===== src/rtl/fetch_pkg.sv =====
// ---------------------------------------------------------------------------
// fetch_pkg
// Shared definitions for the instruction-fetch slice.
//   fetch_state_t : controller FSM states
//                   REQ   - free to issue a request
//                   WAIT  - one request outstanding, response will be kept
//                   DRAIN - one request outstanding, response will be dropped
//   INSTR_BYTES   : sequential PC increment
//   NOP_INSTR     : canonical bubble (addi x0,x0,0) for downstream stages
// ---------------------------------------------------------------------------
package fetch_pkg;

   typedef enum logic [1:0] {
      REQ   = 2'd0,
      WAIT  = 2'd1,
      DRAIN = 2'd2
   } fetch_state_t;

   localparam int INSTR_BYTES = 4;

   localparam logic [31:0] NOP_INSTR = 32'h0000_0013;

endpackage


===== src/rtl/fetch_buffer.sv =====
// ---------------------------------------------------------------------------
// fetch_buffer
// Small synchronous FIFO holding fetched {pc, instr} pairs between the fetch
// controller and decode. DEPTH must be a power of two (>= 2) so that the
// read/write pointers can simply wrap at their natural width.
//
// Ports:
//   clk        in   clock, rising edge
//   reset      in   asynchronous, active-low reset
//   flush      in   empties the buffer; wins over push/pop in the same cycle
//   push       in   write {push_pc, push_instr} at the tail
//   push_pc    in   PC of the entry being written
//   push_instr in   instruction of the entry being written
//   pop        in   drop the head entry
//   count      out  number of valid entries (0..DEPTH)
//   head_pc    out  PC of the head entry
//   head_instr out  instruction of the head entry
// ---------------------------------------------------------------------------
module fetch_buffer #(
   parameter int ADDR_W  = 64,
   parameter int INSTR_W = 32,
   parameter int DEPTH   = 2
) (
   input  logic                     clk,
   input  logic                     reset,
   input  logic                     flush,
   input  logic                     push,
   input  logic [ADDR_W-1:0]        push_pc,
   input  logic [INSTR_W-1:0]       push_instr,
   input  logic                     pop,
   output logic [$clog2(DEPTH):0]   count,
   output logic [ADDR_W-1:0]        head_pc,
   output logic [INSTR_W-1:0]       head_instr
);

   localparam int PTR_W = $clog2(DEPTH);
   localparam int CNT_W = PTR_W + 1;

   logic [ADDR_W-1:0]  pc_mem    [DEPTH];
   logic [INSTR_W-1:0] instr_mem [DEPTH];
   logic [PTR_W-1:0]   wr_ptr;
   logic [PTR_W-1:0]   rd_ptr;
   logic               is_empty;
   logic               is_full;
   logic               pop_ok;
   logic               push_ok;

   // Guard the FIFO against misuse by the caller: a pop of an empty buffer
   // is ignored, and a push into a full buffer only lands if the head is
   // leaving in the same cycle. Flush suppresses both.
   assign is_empty = (count == '0);
   assign is_full  = (count == CNT_W'(DEPTH));
   assign pop_ok   = pop && !is_empty && !flush;
   assign push_ok  = push && (!is_full || pop_ok) && !flush;

   // Pointer and occupancy bookkeeping. Pointers are exactly log2(DEPTH)
   // bits wide so incrementing past the last slot wraps back to slot 0.
   // A simultaneous push and pop moves both pointers but leaves count alone.
   always_ff @(posedge clk or negedge reset) begin
      if (!reset) begin
         wr_ptr <= '0;
         rd_ptr <= '0;
         count  <= '0;
      end else if (flush) begin
         wr_ptr <= '0;
         rd_ptr <= '0;
         count  <= '0;
      end else begin
         if (push_ok) begin
            wr_ptr <= wr_ptr + 1'b1;
         end
         if (pop_ok) begin
            rd_ptr <= rd_ptr + 1'b1;
         end
         case ({push_ok, pop_ok})
            2'b10:   count <= count + 1'b1;
            2'b01:   count <= count - 1'b1;
            default: count <= count;
         endcase
      end
   end

   // Entry storage. No reset is needed here: an entry is only ever observed
   // once count says it was written.
   always_ff @(posedge clk) begin
      if (push_ok) begin
         pc_mem[wr_ptr]    <= push_pc;
         instr_mem[wr_ptr] <= push_instr;
      end
   end

   assign head_pc    = pc_mem[rd_ptr];
   assign head_instr = instr_mem[rd_ptr];

endmodule


===== src/rtl/instr_fetch_ctrl.sv =====
// ---------------------------------------------------------------------------
// instr_fetch_ctrl
// Fetch-side controller. Reads the current PC from the program counter,
// issues at most one instruction-memory request at a time, buffers returned
// {pc, instr} pairs for IF/ID, and steers the program counter (advance on an
// accepted request, jump on a redirect, hold otherwise).
//
// Ports:
//   clk            in   clock, rising edge
//   reset          in   asynchronous, active-low reset
//   pc_in          in   current PC from the program counter
//   pc_next        out  next-PC value for the program counter
//   stall          out  1 = program counter holds its value
//   hazard_stall   in   load-use stall; blocks new requests only
//   redirect_valid in   taken branch/jump from EX
//   redirect_pc    in   redirect target
//   imem_req_valid out  request valid
//   imem_req_ready in   memory accepts the request
//   imem_req_addr  out  request address (always pc_in)
//   imem_rsp_valid in   response valid (no backpressure)
//   imem_rsp_data  in   fetched instruction
//   id_valid       out  buffer head valid
//   id_ready       in   decode consumes the head
//   id_instr       out  head instruction
//   id_pc          out  head PC
// ---------------------------------------------------------------------------
module instr_fetch_ctrl
   import fetch_pkg::*;
#(
   parameter int ADDR_W    = 64,
   parameter int INSTR_W   = 32,
   parameter int BUF_DEPTH = 2
) (
   input  logic                clk,
   input  logic                reset,
   input  logic [ADDR_W-1:0]   pc_in,
   output logic [ADDR_W-1:0]   pc_next,
   output logic                stall,
   input  logic                hazard_stall,
   input  logic                redirect_valid,
   input  logic [ADDR_W-1:0]   redirect_pc,
   output logic                imem_req_valid,
   input  logic                imem_req_ready,
   output logic [ADDR_W-1:0]   imem_req_addr,
   input  logic                imem_rsp_valid,
   input  logic [INSTR_W-1:0]  imem_rsp_data,
   output logic                id_valid,
   input  logic                id_ready,
   output logic [INSTR_W-1:0]  id_instr,
   output logic [ADDR_W-1:0]   id_pc
);

   localparam int CNT_W = $clog2(BUF_DEPTH) + 1;

   fetch_state_t       state;
   logic [ADDR_W-1:0]  req_pc;
   logic [CNT_W-1:0]   buf_count;
   logic               in_flight;
   logic [CNT_W-1:0]   occupancy;
   logic               has_room;
   logic               req_fire;
   logic               buf_push;
   logic               buf_pop;

   // A request already in flight will land in the buffer, so it has to be
   // counted against free space before another one is allowed out. CNT_W
   // holds BUF_DEPTH+1 because BUF_DEPTH is a power of two.
   assign in_flight = (state != REQ);
   assign occupancy = buf_count + {{(CNT_W-1){1'b0}}, in_flight};
   assign has_room  = (occupancy < CNT_W'(BUF_DEPTH));

   // Request channel. The reset term keeps the memory from seeing a request
   // while the controller is held in reset. Once raised, the request only
   // drops on redirect, hazard_stall or reset; pc_in is frozen by stall, so
   // the address stays stable until accepted.
   assign imem_req_valid = reset && (state == REQ) && !redirect_valid
                           && !hazard_stall && has_room;
   assign imem_req_addr  = pc_in;
   assign req_fire       = imem_req_valid && imem_req_ready;

   // Program counter steering: the PC only moves when a request has been
   // accepted (sequential +4, wrapping at 2^ADDR_W) or on a redirect.
   assign stall   = !(redirect_valid || req_fire);
   assign pc_next = redirect_valid ? redirect_pc
                                   : pc_in + ADDR_W'(INSTR_BYTES);

   // Buffer traffic. A redirect flushes the buffer and discards anything
   // that would have entered or left it in the same cycle. Responses seen in
   // REQ (e.g. stale ones from before a reset) or DRAIN never get pushed.
   assign buf_push = (state == WAIT) && imem_rsp_valid && !redirect_valid;
   assign buf_pop  = id_valid && id_ready && !redirect_valid;

   // Controller FSM plus the PC latch for the outstanding request. A
   // response always closes the outstanding request, even in a redirect
   // cycle, which is why the response checks come before the redirect check
   // in WAIT. DRAIN ignores redirect entirely: its outstanding response is
   // already marked for discard, and it must still return to REQ when that
   // response arrives or fetch would deadlock.
   always_ff @(posedge clk or negedge reset) begin
      if (!reset) begin
         state  <= REQ;
         req_pc <= '0;
      end else begin
         if (req_fire) begin
            req_pc <= pc_in;
         end
         case (state)
            REQ: begin
               if (req_fire) begin
                  state <= WAIT;
               end
            end
            WAIT: begin
               if (imem_rsp_valid) begin
                  state <= REQ;
               end else if (redirect_valid) begin
                  state <= DRAIN;
               end
            end
            DRAIN: begin
               if (imem_rsp_valid) begin
                  state <= REQ;
               end
            end
            default: begin
               state <= REQ;
            end
         endcase
      end
   end

   fetch_buffer #(
      .ADDR_W  (ADDR_W),
      .INSTR_W (INSTR_W),
      .DEPTH   (BUF_DEPTH)
   ) u_fetch_buffer (
      .clk        (clk),
      .reset      (reset),
      .flush      (redirect_valid),
      .push       (buf_push),
      .push_pc    (req_pc),
      .push_instr (imem_rsp_data),
      .pop        (buf_pop),
      .count      (buf_count),
      .head_pc    (id_pc),
      .head_instr (id_instr)
   );

   assign id_valid = (buf_count != '0);

endmodule

===== config.mk =====
export PLATFORM = asap7
export DESIGN_NAME = instr_fetch_ctrl
export DESIGN_NICKNAME = d
export VERILOG_FILES = /design/src/rtl/fetch_pkg.sv /design/src/rtl/fetch_buffer.sv /design/src/rtl/instr_fetch_ctrl.sv
export SDC_FILE = /design/constraint.sdc
export NUM_CORES = 1
export LEC_CHECK = 0
export ABC_AREA = 0
export ABC_CLOCK_PERIOD_IN_PS = 800
export BUFFER_PORTS_ARGS = -buffer_cell BUFx2_ASAP7_75t_R
export CORE_UTILIZATION = 55
export CORNER = WC
export DETAILED_ROUTE_END_ITERATION = 10
export PLACE_DENSITY = 0.78
export SYNTH_ARGS = -nofsm -noshare
export SYNTH_HDL_FRONTEND = slang
export SYNTH_SLANG_ARGS = --single-unit

===== constraint.sdc =====
# times in ps, capacitances in fF
create_clock -name clk -period 800 [get_ports clk]
set_clock_uncertainty 10 [all_clocks]
set_input_delay 40 -clock clk [delete_from_list [all_inputs] [get_ports clk]]
set_output_delay 40 -clock clk [all_outputs]
set_load 1 [all_outputs]

* Word level (Yosys, flattened, before mapping)
Memory sizes are Yosys's and may differ from the RTL's.
Index checks and enable logic that the tools add are counted.
** Storage, ports and cells
- Register bits :: 70
- Latch bits :: 0
- Memory bits (writable) :: 192
- Bits in read-only memories :: 0
- Input port bits :: 167
- Logic and storage cells :: 64
- Memories :: 2
** Cells by class
- Add/sub/neg operators :: 6
- $mul :: 0
- Div/mod/pow operators :: 0
- Magnitude comparators :: 1
- Equal/unequal tests :: 8
- Shift-type cells :: 0
- Muxes and demuxes :: 14
- Bitwise operators :: 0
- Reduce and logical (&&, ||, !) cells :: 28
** Memories
- u_fetch_buffer.pc_mem :: depth 2, bits a word 64, rd ports 1, clocked after Yosys merged registers in 0, write ports 1, RTL line fetch_buffer.sv:39 : logic [ADDR_W-1:0] pc_mem [DEPTH];
- u_fetch_buffer.instr_mem :: depth 2, bits a word 32, rd ports 1, clocked after Yosys merged registers in 0, write ports 1, RTL line fetch_buffer.sv:40 : logic [INSTR_W-1:0] instr_mem [DEPTH];
** Operators with widths (number)
- $add 64x3->64 const B :: 1
- $mux 64 :: 1
- $logic_and 1x1->1 :: 13
- $mux 2 :: 5
- $reduce_bool 2->1 :: 4
- $eq 2x2->1 const B :: 3
- $mux 1 :: 6
- $pmux 2 s3 :: 1
- $logic_not 1->1 :: 5
- $eq 2x1->1 const B :: 2
- $logic_not 2->1 :: 2
- $ne 2x2->1 const B :: 2
- $pmux 2 s2 :: 1
- $ne 3x3->1 const B :: 1
- $reduce_and 3->1 :: 1
- $reduce_bool 3->1 :: 1
- $add 1x1->1 const B :: 2
- $add 2x1->2 :: 1
- $add 2x1->2 const B :: 1
- $logic_or 1x1->1 :: 2
- $lt 2x2->1 const B :: 1
- $sub 2x1->2 const B :: 1

* Longest topological paths before layout
Gate-level depths: netlist of run 1.
- Word-level depth :: 11
- Gate-level depth with buffers :: 9
- Mapped depth without buffers :: 5

* Hierarchy
A second synthesis of run 1 with hierarchy kept.
** Second synthesis, totals
- Cells, all modules :: 1833
- Area, all modules :: 219.385 µm²
** Modules (own cells, without submodules)
- fetch_buffer :: times used 1, cells an instance 1085, area each 131.322 µm²
- instr_fetch_ctrl :: times used 1, cells an instance 748, area each 88.063 µm²

* Worst setup path before layout of run 1
OpenSTA, ideal clock, no wires.
- Path type :: register to register
- From :: register u_fetch_buffer.count[1]
- To :: memory u_fetch_buffer.pc_mem[1][17]
- Library setup time :: 28.3 ps
- Arrival :: 420.3 ps
- Setup slack :: 341.4 ps
- Cell stages (with the launch flop) :: 9
- Path buffers :: 3
- Path through :: DFFASRHQNx1 OR2x2 OA211x2 AND3x1 BUFx2 BUFx3 BUFx3 NAND2x1 OA21x2
** Between the ends
- Longest elaborated chain between the ends :: 10
** Ends and longest elaborated chain
- from (decl) :: RTL line fetch_buffer.sv:31 : output logic [$clog2(DEPTH):0] count,
- from (signal assigned) :: RTL line fetch_buffer.sv:76 : 2'b10: count <= count + 1'b1;
- from (signal assigned) :: RTL line fetch_buffer.sv:77 : 2'b01: count <= count - 1'b1;
- from (signal assigned) :: RTL line fetch_buffer.sv:78 : default: count <= count;
- $reduce_bool 2->1 :: RTL line instr_fetch_ctrl.sv:149 : assign id_valid = (buf_count != '0);
- $logic_and 1x1->1 (2 in series) :: RTL line instr_fetch_ctrl.sv:91 : assign buf_pop = id_valid && id_ready && !redirect_valid;
- $logic_and 1x1->1 (2 in series) :: RTL line fetch_buffer.sv:53 : assign pop_ok = pop && !is_empty && !flush;
- $logic_or 1x1->1 * :: RTL line fetch_buffer.sv:54 : assign push_ok = push && (!is_full || pop_ok) && !flush;
- $logic_and 1x1->1 * (2 in series) :: RTL line fetch_buffer.sv:54
- $mux 1 * :: RTL line fetch_buffer.sv:86 : if (push_ok) begin
- $mux 1 (not written as such) * :: RTL line fetch_buffer.sv:87 : pc_mem[wr_ptr] <= push_pc;
- to (decl) :: RTL line fetch_buffer.sv:39
Mark *: on every way between the ends. The rest lies on a longest branch, timed or not.

* Final worst setup path of run 1
- From :: input pc_in[4]
- To :: output pc_next[43]
** Between the ends
- Longest elaborated chain between the ends :: 2
** Ends and longest elaborated chain
- from (decl) :: RTL line instr_fetch_ctrl.sv:36 : input logic [ADDR_W-1:0] pc_in,
- $add 64x3->64 :: RTL line instr_fetch_ctrl.sv:85 : : pc_in + ADDR_W'(INSTR_BYTES);
- $mux 64 :: RTL line instr_fetch_ctrl.sv:84 : assign pc_next = redirect_valid ? redirect_pc
- to (decl) :: RTL line instr_fetch_ctrl.sv:37 : output logic [ADDR_W-1:0] pc_next,
No other way between the ends.

==> results of run 1 <==
[where the power goes]
part           internal (W)  switching (W)
combinational      0.000183       0.000115
clock              0.000149       0.000108
sequential         0.000390      0.0000525
total              0.000722       0.000275
[cells in the mapped netlist (all sizes together) (2+ instances only)]
library cell  count  share of area [%]
OA211             2               0.11
AND4             63                3.2
OR3               5               0.22
INV             125                2.6
AND2            169                7.1
XNOR2            11               0.84
OA21            164                8.0
XOR2             31                2.4
OA31             13                1.4
AND5             25                1.7
AOI21            77                4.3
AO221             5               0.36
AND3             46                2.2
BUF             166                6.1
OR2              18               0.75
NAND2           173                7.2
DFFHQN          192                 27
NAND3             4               0.31
OAI21             3               0.17
AO21            174                7.3
DFFASRHQN        70                 13
NOR2            102                4.3
[cell type report]
type                    count  area [um2]  area share (%)
clock buffers              55        8.18            3.05
clock inverters             2       0.146          0.0544
inverters                 125        5.50            2.05
multi-input cells        1088         109            40.6
flip-flops and latches    262        82.5            30.8
well taps                 144        4.20            1.57
tie cells                  70        3.06            1.14
repair buffers            756        55.7            20.8
[per-stage QoR]
stage          power, W  area (um2)
2_1_floorplan  0.000616         213
3_3_place_gp   0.000699         235
3_5_place_dp   0.000702         235
4_1_cts        0.000999         268
5_1_grt         0.00103         268
6_report        0.00100         268
[worst paths after layout]
kind | startpoint | to | depth (start not counted)
hold reg to reg | u_fetch_buffer.pc_mem[0][43] | u_fetch_buffer.pc_mem[0][43] | 1
hold / removal | pc_in[12] | req_pc[12] | 5
max in group asynchronous | reset | req_pc[2] | 7
min in group asynchronous | reset | req_pc[39] | 6
setup / recovery | pc_in[4] | pc_next[43] | 9
setup reg to reg | u_fetch_buffer.count[1] | req_pc[32] | 7
[sequential cells by signal, summed over array words and instances (netlist names)]
| register | count |
|---|---|
| u_fetch_buffer.rd_ptr | 1 |
| u_fetch_buffer.wr_ptr | 1 |
| u_fetch_buffer.instr_mem | 64 |
| state | 2 |
| u_fetch_buffer.count | 2 |
| u_fetch_buffer.pc_mem | 128 |
| req_pc | 64 |
[logic make-up after synthesis]
kind of cell	synth area share, %
compound gates	21.6
flops	39.3
xor+xnor	3.25
buf+inv	8.71
simple gates	27.1
other cells	0.0209
[worst max-delay path, cell delays in order]
cell and delay, ps:
BUFx2 20, BUFx2 24, BUFx2 35, AND5x2 96, AND3x1 74, AND4x1 136
AND3x4 69, OA31x2 37, BUFx2 30
[metal layers]
| layer | part of all wire [%] | vias up | routed length, um | GRT usage (%) |
|---|---|---|---|---|
| M1 | - | 6690 | - | - |
| M2 | 32 | 9329 | 1810 | 30.4 |
| M3 | 49 | 1380 | 2750 | 29.9 |
| M4 | 14 | 305 | 762 | 5.31 |
| M5 | 4.7 | 0 | 262 | 3.98 |
| M6 | 0 | 0 | 0 | 0 |
| M7 | 0 | - | 0 | 0 |
==> summary.txt, run 1 <==
Most frequent cells in the layout -> BUFx2, DFFHQNx1, AO21x1, NAND2x1, AND2x2
Routed vias -> 17,700
Die area -> 463 um2
Final-stage net count -> 2,504
Syn Inst Count -> 1,642
RD Place Congestion -> 0.612
Cell variety after synth -> 39
Pwr dens -> 3730 nW/um2
Row cnt -> 72
Worst setup SP type -> primary input
CTS Sinks -> 262
Hold buffers post-CTS -> 336
Slew Limit Fails -> 0
Die W -> 21.5 um
Leak -> 3170 nW
Synth warn -> 1
Hold_ws -> 10.1 ps
Global-route wire length before repair -> 8480 um
Mapped cell area -> 210 um2
Max Cap Viol -> 0
#FFs+latches synth -> 262
Crit path DAT -> 571 ps
Fin crit period -> 621 ps
Placed insts -> 2,104
Avg WL per Cell -> 2.23 um
Antenna cell count -> 0
RSZ-0062 raised after global routing -> no
Skew-Pair Late Insertion Delay -> 140 ps
CTS H-tree lvls -> 2
Mapped Avg Cell Area -> 0.128 um2
Die H -> 21.5 um
Remaining global-route overflow -> 0
FF-to-FF setup slack -> 195 ps
Worst slew pin tran -> 300 ps
Final Setup Violations -> 0
DRC viols -> 0
Fmax -> 1.61 GHz
Post-detail-place hpwl -> 3730 um
# fillers -> 1,848
Setup WS pre-CTS -> 195 ps
1st-pass router iterations -> 4
Port Buf Inserts -> 393
Initial Utilization -> 55.3%
Worst slew margin -> 6.10%
IO Pins -> 394
Prevailing post-synth register cell -> DFFHQNx1
Number of global-route vias before repair -> 16,800
Cts bufs inserted -> 34
CTS clk-pin slew, worst paths -> 24 ps
Worst setup margin -> 179 ps
Critical path class -> primary input to output pin
Clock Tree Root -> BUFx4
Final core utilization -> 70.8%
CTS tree -> built
Commonest non-fill, non-tap cell in the layout -> BUFx2
CP required -> 750 ps
Layout cell share with drive strength beyond 1 -> 52.7%
Vias/cell -> 7.08
Total track usage -> 14.3%
Worst Setup End Kind -> output pin
Status -> finished, final reports clean
Hold Violations, Final -> 0
Clk buf depth -> 3
Tcrit/Tclk final -> 77.6%
Initial DRC count -> 346
Core box area -> 379 um2
Register area share after synthesis -> 39.3%
Routed WL -> 5580 um
Largest net degree at the start of global routing -> 91
Post-route ant nets -> 0
Max FO, Critical Path -> 12
Postcts setup bufs -> 0
Post-CTS Resized -> 0
TNS Setup -> 0 ps
Hold Crit Class -> primary input to register
Layout area overhead -> 27.9%
IR Drop Worst-Case VDD -> 1.66 mV
Non-filler cells, final -> 2,502
Post-synth ARST share -> 26.7%
Note: power is estimated with default switching activity, not from simulation.
==> inputs of run 2 (changes only) <==
Settings changed: ABC_AREA 0 to 1, ABC_CLOCK_PERIOD_IN_PS 800 to 614.
Clock period 800 ps to 614 ps, I/O delays scaled along.
==> run 2 against run 1 <==
Compared with the run above:
- sequential power is 46% higher
- non-clock buffer count is 12 higher
- routed wire length is 11% higher
- count of clock-buffer cells in the layout is 3 higher
- utilization is 0.10 points higher
- clock power is 36% higher
- register-to-register slack worse by 130 ps
- critical endpoint is now id_instr[25]
- die area is 6.0% higher
- largest power group unchanged
- sequential share of layout area is 1.8 points lower
==> summary.txt, run 2 <==
Row cnt -> 74
1st-pass router iterations -> 4
Area leader, netlist -> DFFHQNx1
Routed M3 length -> 3000 um
RD Place Congestion -> 0.597
Mapped Avg Cell Area -> 0.121 um2
Top reg by flops -> u_fetch_buffer.pc_mem
Skew-Pair Late Insertion Delay -> 140 ps
Layout area overhead -> 27.2%
CTS Sinks -> 262
Antenna cell count -> 0
Status -> finished, final reports clean
Max FFs per register -> 128
Die area -> 491 um2
RSZ-0062 raised after global routing -> no
Fin crit period -> 587 ps
CP required -> 573 ps
R2R cell count -> 6
Mapped cell area -> 224 um2
Worst setup SP type -> register
Remaining global-route overflow -> 0
Most common cell in the netlist -> NOR2x1
Cell variety after synth -> 30
Hold Violations, Final -> 0
Setup crit end -> id_instr[25]
Register area share after synthesis -> 36.9%
Yosys top cell area share -> 25.0%
Critical path class -> register to output pin
# fillers -> 2,102
Slew Limit Fails -> 0
Commonest non-fill, non-tap cell in the layout -> BUFx2
Cts bufs inserted -> 34
Initial Utilization -> 55.7%
CTS clk-pin slew, worst paths -> 23 ps
IO Pins -> 394
Clk buf depth -> 3
CP Cell Sequence -> INVx5, BUFx3, NOR2x1, AO21x1, BUFx2
Post-detail-place hpwl -> 4280 um
Leak -> 3100 nW
Worst r2r dst -> u_fetch_buffer.instr_mem[1][23]
Worst slew pin tran -> 259 ps
Critical path buffer and inverter count -> 3
Synth warn -> 1
Initial DRC count -> 320
FF-to-FF setup slack -> 64 ps
Vias/cell -> 6.97
Worst Setup End Kind -> output pin
Number of global-route vias before repair -> 17,700
Most frequent cells in the layout -> BUFx2, NOR2x1, AO21x1
Most instantiated cells after synthesis -> NOR2x1, AO21x1, NAND2x1
Final Setup Violations -> 0
Final-stage net count -> 2,714
DRC viols -> 0
Worst path max stage delay -> 109 ps
Post-route ant nets -> 0
Avg WL per Cell -> 2.27 um
Critical Path Slowest Stage Cell -> DFFASRHQNx1
IR Drop Worst-Case VDD -> 2.57 mV
Hold Crit Class -> primary input to asynchronous set/reset pin
Crit path DAT -> 547 ps
CTS tree -> built
TNS Setup -> 0 ps
Worst slew margin -> 19.0%
Routed WL -> 6170 um
Max FO, Critical Path -> 50
Critical path depth in cells -> 5
M2 WL -> 2020 um
Clock Tree Root -> BUFx4
Total track usage -> 15.0%
Dominant cells by area after synthesis -> DFFHQNx1, NOR2x1, DFFASRHQNx1, AO21x1, NAND2x1
Prevailing post-synth register cell -> DFFHQNx1
Critical Path Start -> u_fetch_buffer.rd_ptr
Global-route wire length before repair -> 9330 um
Die W -> 22.2 um
Non-filler cells, final -> 2,721
Port Buf Inserts -> 393
Pwr dens -> 5170 nW/um2
Max Cap Viol -> 0
Routed wl M4 -> 919 um
#FFs+latches synth -> 262
Routed vias -> 19,000
Placed insts -> 2,313
Tcrit/Tclk final -> 95.7%
Layout cell share with drive strength beyond 1 -> 37.9%
Core box area -> 401 um2
Die H -> 22.2 um
Syn Inst Count -> 1,841
CTS H-tree lvls -> 2
Largest net degree at the start of global routing -> 67
Fmax -> 1.70 GHz
Crit path max-delay family -> buffers and inverters
Post-synth ARST share -> 26.7%
Biggest regs -> u_fetch_buffer.pc_mem x128, req_pc x64, u_fetch_buffer.instr_mem x64
Reg2reg start -> state[0]
==> run 2: changes by cell type after synthesis, moves of 21 or more <==
cell     change
AOI21x1     -35
OA21x2     -125
AND2x2     -121
AO21x1     +114
AND4x1      -45
AND5x1      -21
OAI21x1    +134
NOR2x1     +208
NAND2x1     +91
==> run 2: layout make-up <==
class | count | area [um2] | share of cell area, %
clock inverters | 4 | 0.292 | 0.103
clock buffers | 58 | 8.62 | 3.03
multi-input cells | 1270 | 122 | 43.0
well taps | 148 | 4.32 | 1.52
flip-flops and latches | 262 | 82.5 | 29.0
inverters | 141 | 6.30 | 2.21
tie cells | 70 | 3.06 | 1.08
repair buffers | 768 | 57.0 | 20.0
==> run 2: cells by family after synthesis <==
| kind of cell | count (synthesis) | synth area share [%] |
|---|---|---|
| compound gates | 517 | 23.0 |
| xor+xnor | 32 | 2.30 |
| buf+inv | 308 | 8.37 |
| flops | 262 | 36.9 |
| other cells | 1 | 0.0196 |
| simple gates | 721 | 29.4 |
==> run 2: power by group <==
part	switching (W)	leakage (nW)	internal, W
combinational	0.000208	2220	0.000262
sequential	0.0000947	722	0.000553
clock	0.000145	161	0.000205
==> run 2: per-layer routing <==
| layer | global-route usage, % | share of wire [%] | up-vias |
|---|---|---|---|
| M1 | - | - | 7196 |
| M2 | 33.1 | 33 | 10000 |
| M3 | 31.1 | 49 | 1519 |
| M4 | 5.14 | 15 | 253 |
| M5 | 3.55 | 3.7 | 4 |
| M6 | 0 | 0.081 | 0 |
| M7 | 0 | 0 | - |
==> run 2: how the worst min path moves through the flow <==
stage                            end  startpoint  slack, ps  depth (start not counted)
after floorplan            req_pc[0]       reset         -8                          0
after global placement    req_pc[48]       reset         37                          1
after detailed placement  req_pc[48]       reset         37                          1
after CTS                 req_pc[60]   pc_in[60]        0.1                          5
after global routing      req_pc[46]   pc_in[46]        0.1                          6
final                     req_pc[48]       reset          5                          5
==> run 2: what timing repair did <==
item / 4_1_cts / 5_1_grt
hold buffers: 337 / 9
gates cloned: 0 / 0
hold endpoints to repair: 202 / 24
setup endpoints to repair: 1 / 39
gates resized for setup: 1 / 4
setup buffers: 0 / 0
==> run 2: through the flow <==
stage | cell area, um2 | worst slack [ps] | utilization [%] | power, W | hold WS, ps
2_1_floorplan | 227 | 173 | - | 0.000946 | -7.55
3_3_place_gp | 250 | 76.2 | 62.3 | 0.00108 | 36.7
3_5_place_dp | 250 | 71.7 | 62.3 | 0.00109 | 37.1
4_1_cts | 284 | 14.3 | 70.7 | 0.00147 | 0.0965
5_1_grt | 284 | 3.57 | 70.9 | 0.00152 | 0.114
6_report | 284 | 26.7 | 70.9 | 0.00147 | 4.53
==> run 2: worst reg2reg max path, stage delays in order, from the launching register on <==
cell and delay, ps:
DFFASRHQNx1 98, INVx1 40, AND3x1 54, AND3x1 72, BUFx3 139, AND3x1 85
AO21x1 30
==> inputs of run 3 (changes only) <==
Settings changed: ABC_CLOCK_PERIOD_IN_PS 614 to 660, SYNTH_HIERARCHICAL from default to 1, SYNTH_MINIMUM_KEEP_SIZE from default to 0.
Clock period 614 ps to 660 ps, I/O delays scaled along.
==> run 3 against run 2 <==
Compared with the run above:
- highest routed layer is now M5
- first-iteration DRC count decreased by 5.3%
- setup slack better by 10 ps
- critical path depth increased by 1
==> summary.txt, run 3 <==
Initial DRC count -> 303
Worst slew margin -> 28.2%
Max Cap Viol -> 0
Number of global-route vias before repair -> 17,800
IR Drop Worst-Case VDD -> 1.92 mV
CTS Sinks -> 262
Row cnt -> 74
Routed vias -> 18,700
# fillers -> 2,026
Layout area overhead -> 28.1%
Crit path DAT -> 580 ps
RD Place Congestion -> 0.597
CTS clk-pin slew, worst paths -> 24 ps
Dominant cells by area after synthesis -> DFFHQNx1, NOR2x1, NAND2x1, DFFASRHQNx1, AO21x1
Critical path class -> register to output pin
Placed cell areas -> 251 um2
Biggest regs -> u_fetch_buffer/pc_mem x128, req_pc x64, u_fetch_buffer/instr_mem x64
TNS Setup -> 0 ps
Cell variety after synth -> 34
Final core utilization -> 71.8%
Clk pwr share -> 23.3%
Initial Utilization -> 56.0%
Core box area -> 404 um2
Global-route wire length before repair -> 9210 um
Cts bufs inserted -> 31
Most frequent cells in the layout -> BUFx2, NOR2x1, NAND2x1
Register area share after synthesis -> 36.5%
Max FO, Critical Path -> 28
Yosys top cell area share -> 24.8%
Multi-input logic area -> 119 um2
Fin crit period -> 623 ps
Die H -> 22.3 um
#FFs+latches synth -> 262
Layout cell share with drive strength beyond 1 -> 40.8%
Int Power -> 0.000896 W
Prevailing post-synth register cell -> DFFHQNx1
Final Setup Violations -> 0
Clk buf depth -> 3
Hold_ws -> 8.15 ps
Finished layout cell area -> 290 um2
Final-stage net count -> 2,842
Syn Inst Count -> 1,880
Antenna cell count -> 0
Seq pwr share -> 43.3%
Area leader, netlist -> DFFHQNx1
Postcts setup bufs -> 0
P_sw -> 0.000374 W
Clock Tree Root -> BUFx4
Hold Crit Class -> primary input to register
CTS tree -> built
CP required -> 617 ps
IO Pins -> 394
Routed WL -> 5980 um
Fmax -> 1.61 GHz
CTS H-tree lvls -> 1
Commonest non-fill, non-tap cell in the layout -> BUFx2
Post-detail-place hpwl -> 4110 um
Mapped cell area -> 226 um2
Register area -> 82.5 um2
Port Buf Inserts -> 393
Post-synth ARST share -> 26.7%
Largest net degree at the start of global routing -> 67
Non-filler cells, final -> 2,846
Status -> finished, final reports clean
Most instantiated cells after synthesis -> NOR2x1, NAND2x1, AO21x1
Total track usage -> 14.2%
Post-route ant nets -> 0
Vias/cell -> 6.58
DRC viols -> 0
Die area -> 496 um2
Top reg by flops -> u_fetch_buffer/pc_mem
Slew Limit Fails -> 0
Avg WL per Cell -> 2.10 um
Leak -> 3360 nW
Most common cell in the netlist -> NOR2x1
Mapped Avg Cell Area -> 0.120 um2
Worst Setup End Kind -> output pin
Synth warn -> 33
Hold Violations, Final -> 0
Placed insts -> 2,366
Logic pwr share -> 33.4%
RSZ-0062 raised after global routing -> no
Die W -> 22.3 um
Switching Share -> 29.4%
Pwr dens -> 4390 nW/um2
Skew-Pair Late Insertion Delay -> 153 ps
Worst setup SP type -> register
Max FFs per register -> 128
1st-pass router iterations -> 4
Tcrit/Tclk final -> 94.4%
Remaining global-route overflow -> 0
Worst slew pin tran -> 230 ps
-- run 3: power by group through the flow --
stage                     combinational (W)  sequential (W)  clock (W)
final                              0.000425        0.000551   0.000297
after detailed placement           0.000353        0.000560          0
after CTS                          0.000419        0.000549   0.000298
after floorplan                    0.000240        0.000551          0
after global routing               0.000448        0.000555   0.000311
after global placement             0.000350        0.000559          0
-- run 3: cells by family after synthesis --
logic type      Yosys count  share of synthesized area, %
flops                   262                          36.5
compound gates          452                          19.8
buf+inv                 370                          10.6
xor+xnor                 36                          2.58
simple gates            758                          30.5
other cells               2                        0.0387
-- run 3: cell type report --
type,count,area share (%)
Timing Repair Buffer,852,21.8
Sequential cell,262,28.5
Clock inverter,2,0.0503
Tap cell,148,1.49
Multi-Input combinational cell,1246,41.2
Clock buffer,54,2.65
Inverter,212,3.26
Tie cell,70,1.06
-- run 3: path summary, 6_finish.rpt --
check | from | endpoint | slack [ps] | depth (start not counted)
setup / recovery | u_fetch_buffer/count[1] | stall | 37 | 6
hold / removal | pc_in[1] | req_pc[1] | 8 | 7
setup reg to reg | u_fetch_buffer/count[1] | u_fetch_buffer/instr_mem[1][7] | 77 | 10
hold reg to reg | req_pc[60] | req_pc[60] | 71 | 1
max in group asynchronous | reset | req_pc[0] | 521 | 7
min in group asynchronous | reset | u_fetch_buffer/wr_ptr | 34 | 7
-- run 3: worst max-delay path: stages, from the launching register on --
cell	delay, ps
DFFASRHQNx1	117
INVx3	29
OR5x1	87
NOR2x1	48
BUFx6f	65
NOR2x1	27
BUFx2	43
-- run 3: what timing repair did --
item,CTS,global route
hold buffers,421,3
resized for setup,0,0
hold endpoints to repair,204,3
-- run 3: stage by stage --
| stage | setup WS, ps | total power [W] |
|---|---|---|
| 2_1_floorplan | 136 | 0.000791 |
| 5_1_grt | 6.28 | 0.00131 |
| 6_report | 37.0 | 0.00127 |
| 3_5_place_dp | 82.4 | 0.000913 |
| 3_3_place_gp | 93.8 | 0.000908 |
| 4_1_cts | 32.4 | 0.00127 |
-- run 3: layer usage --
layer | share of wire [%] | vias to the layer above | wire length [um] | track usage (%)
M2 | 36 | 9821 | 2140 | 32.1
M6 | 0 | 0 | 0 | 0
M4 | 13 | 189 | 792 | 4.72
M1 | - | 7308 | - | -
M7 | 0 | - | 0 | 0
M5 | 2.9 | 0 | 176 | 2.92
M3 | 48 | 1395 | 2870 | 29.2
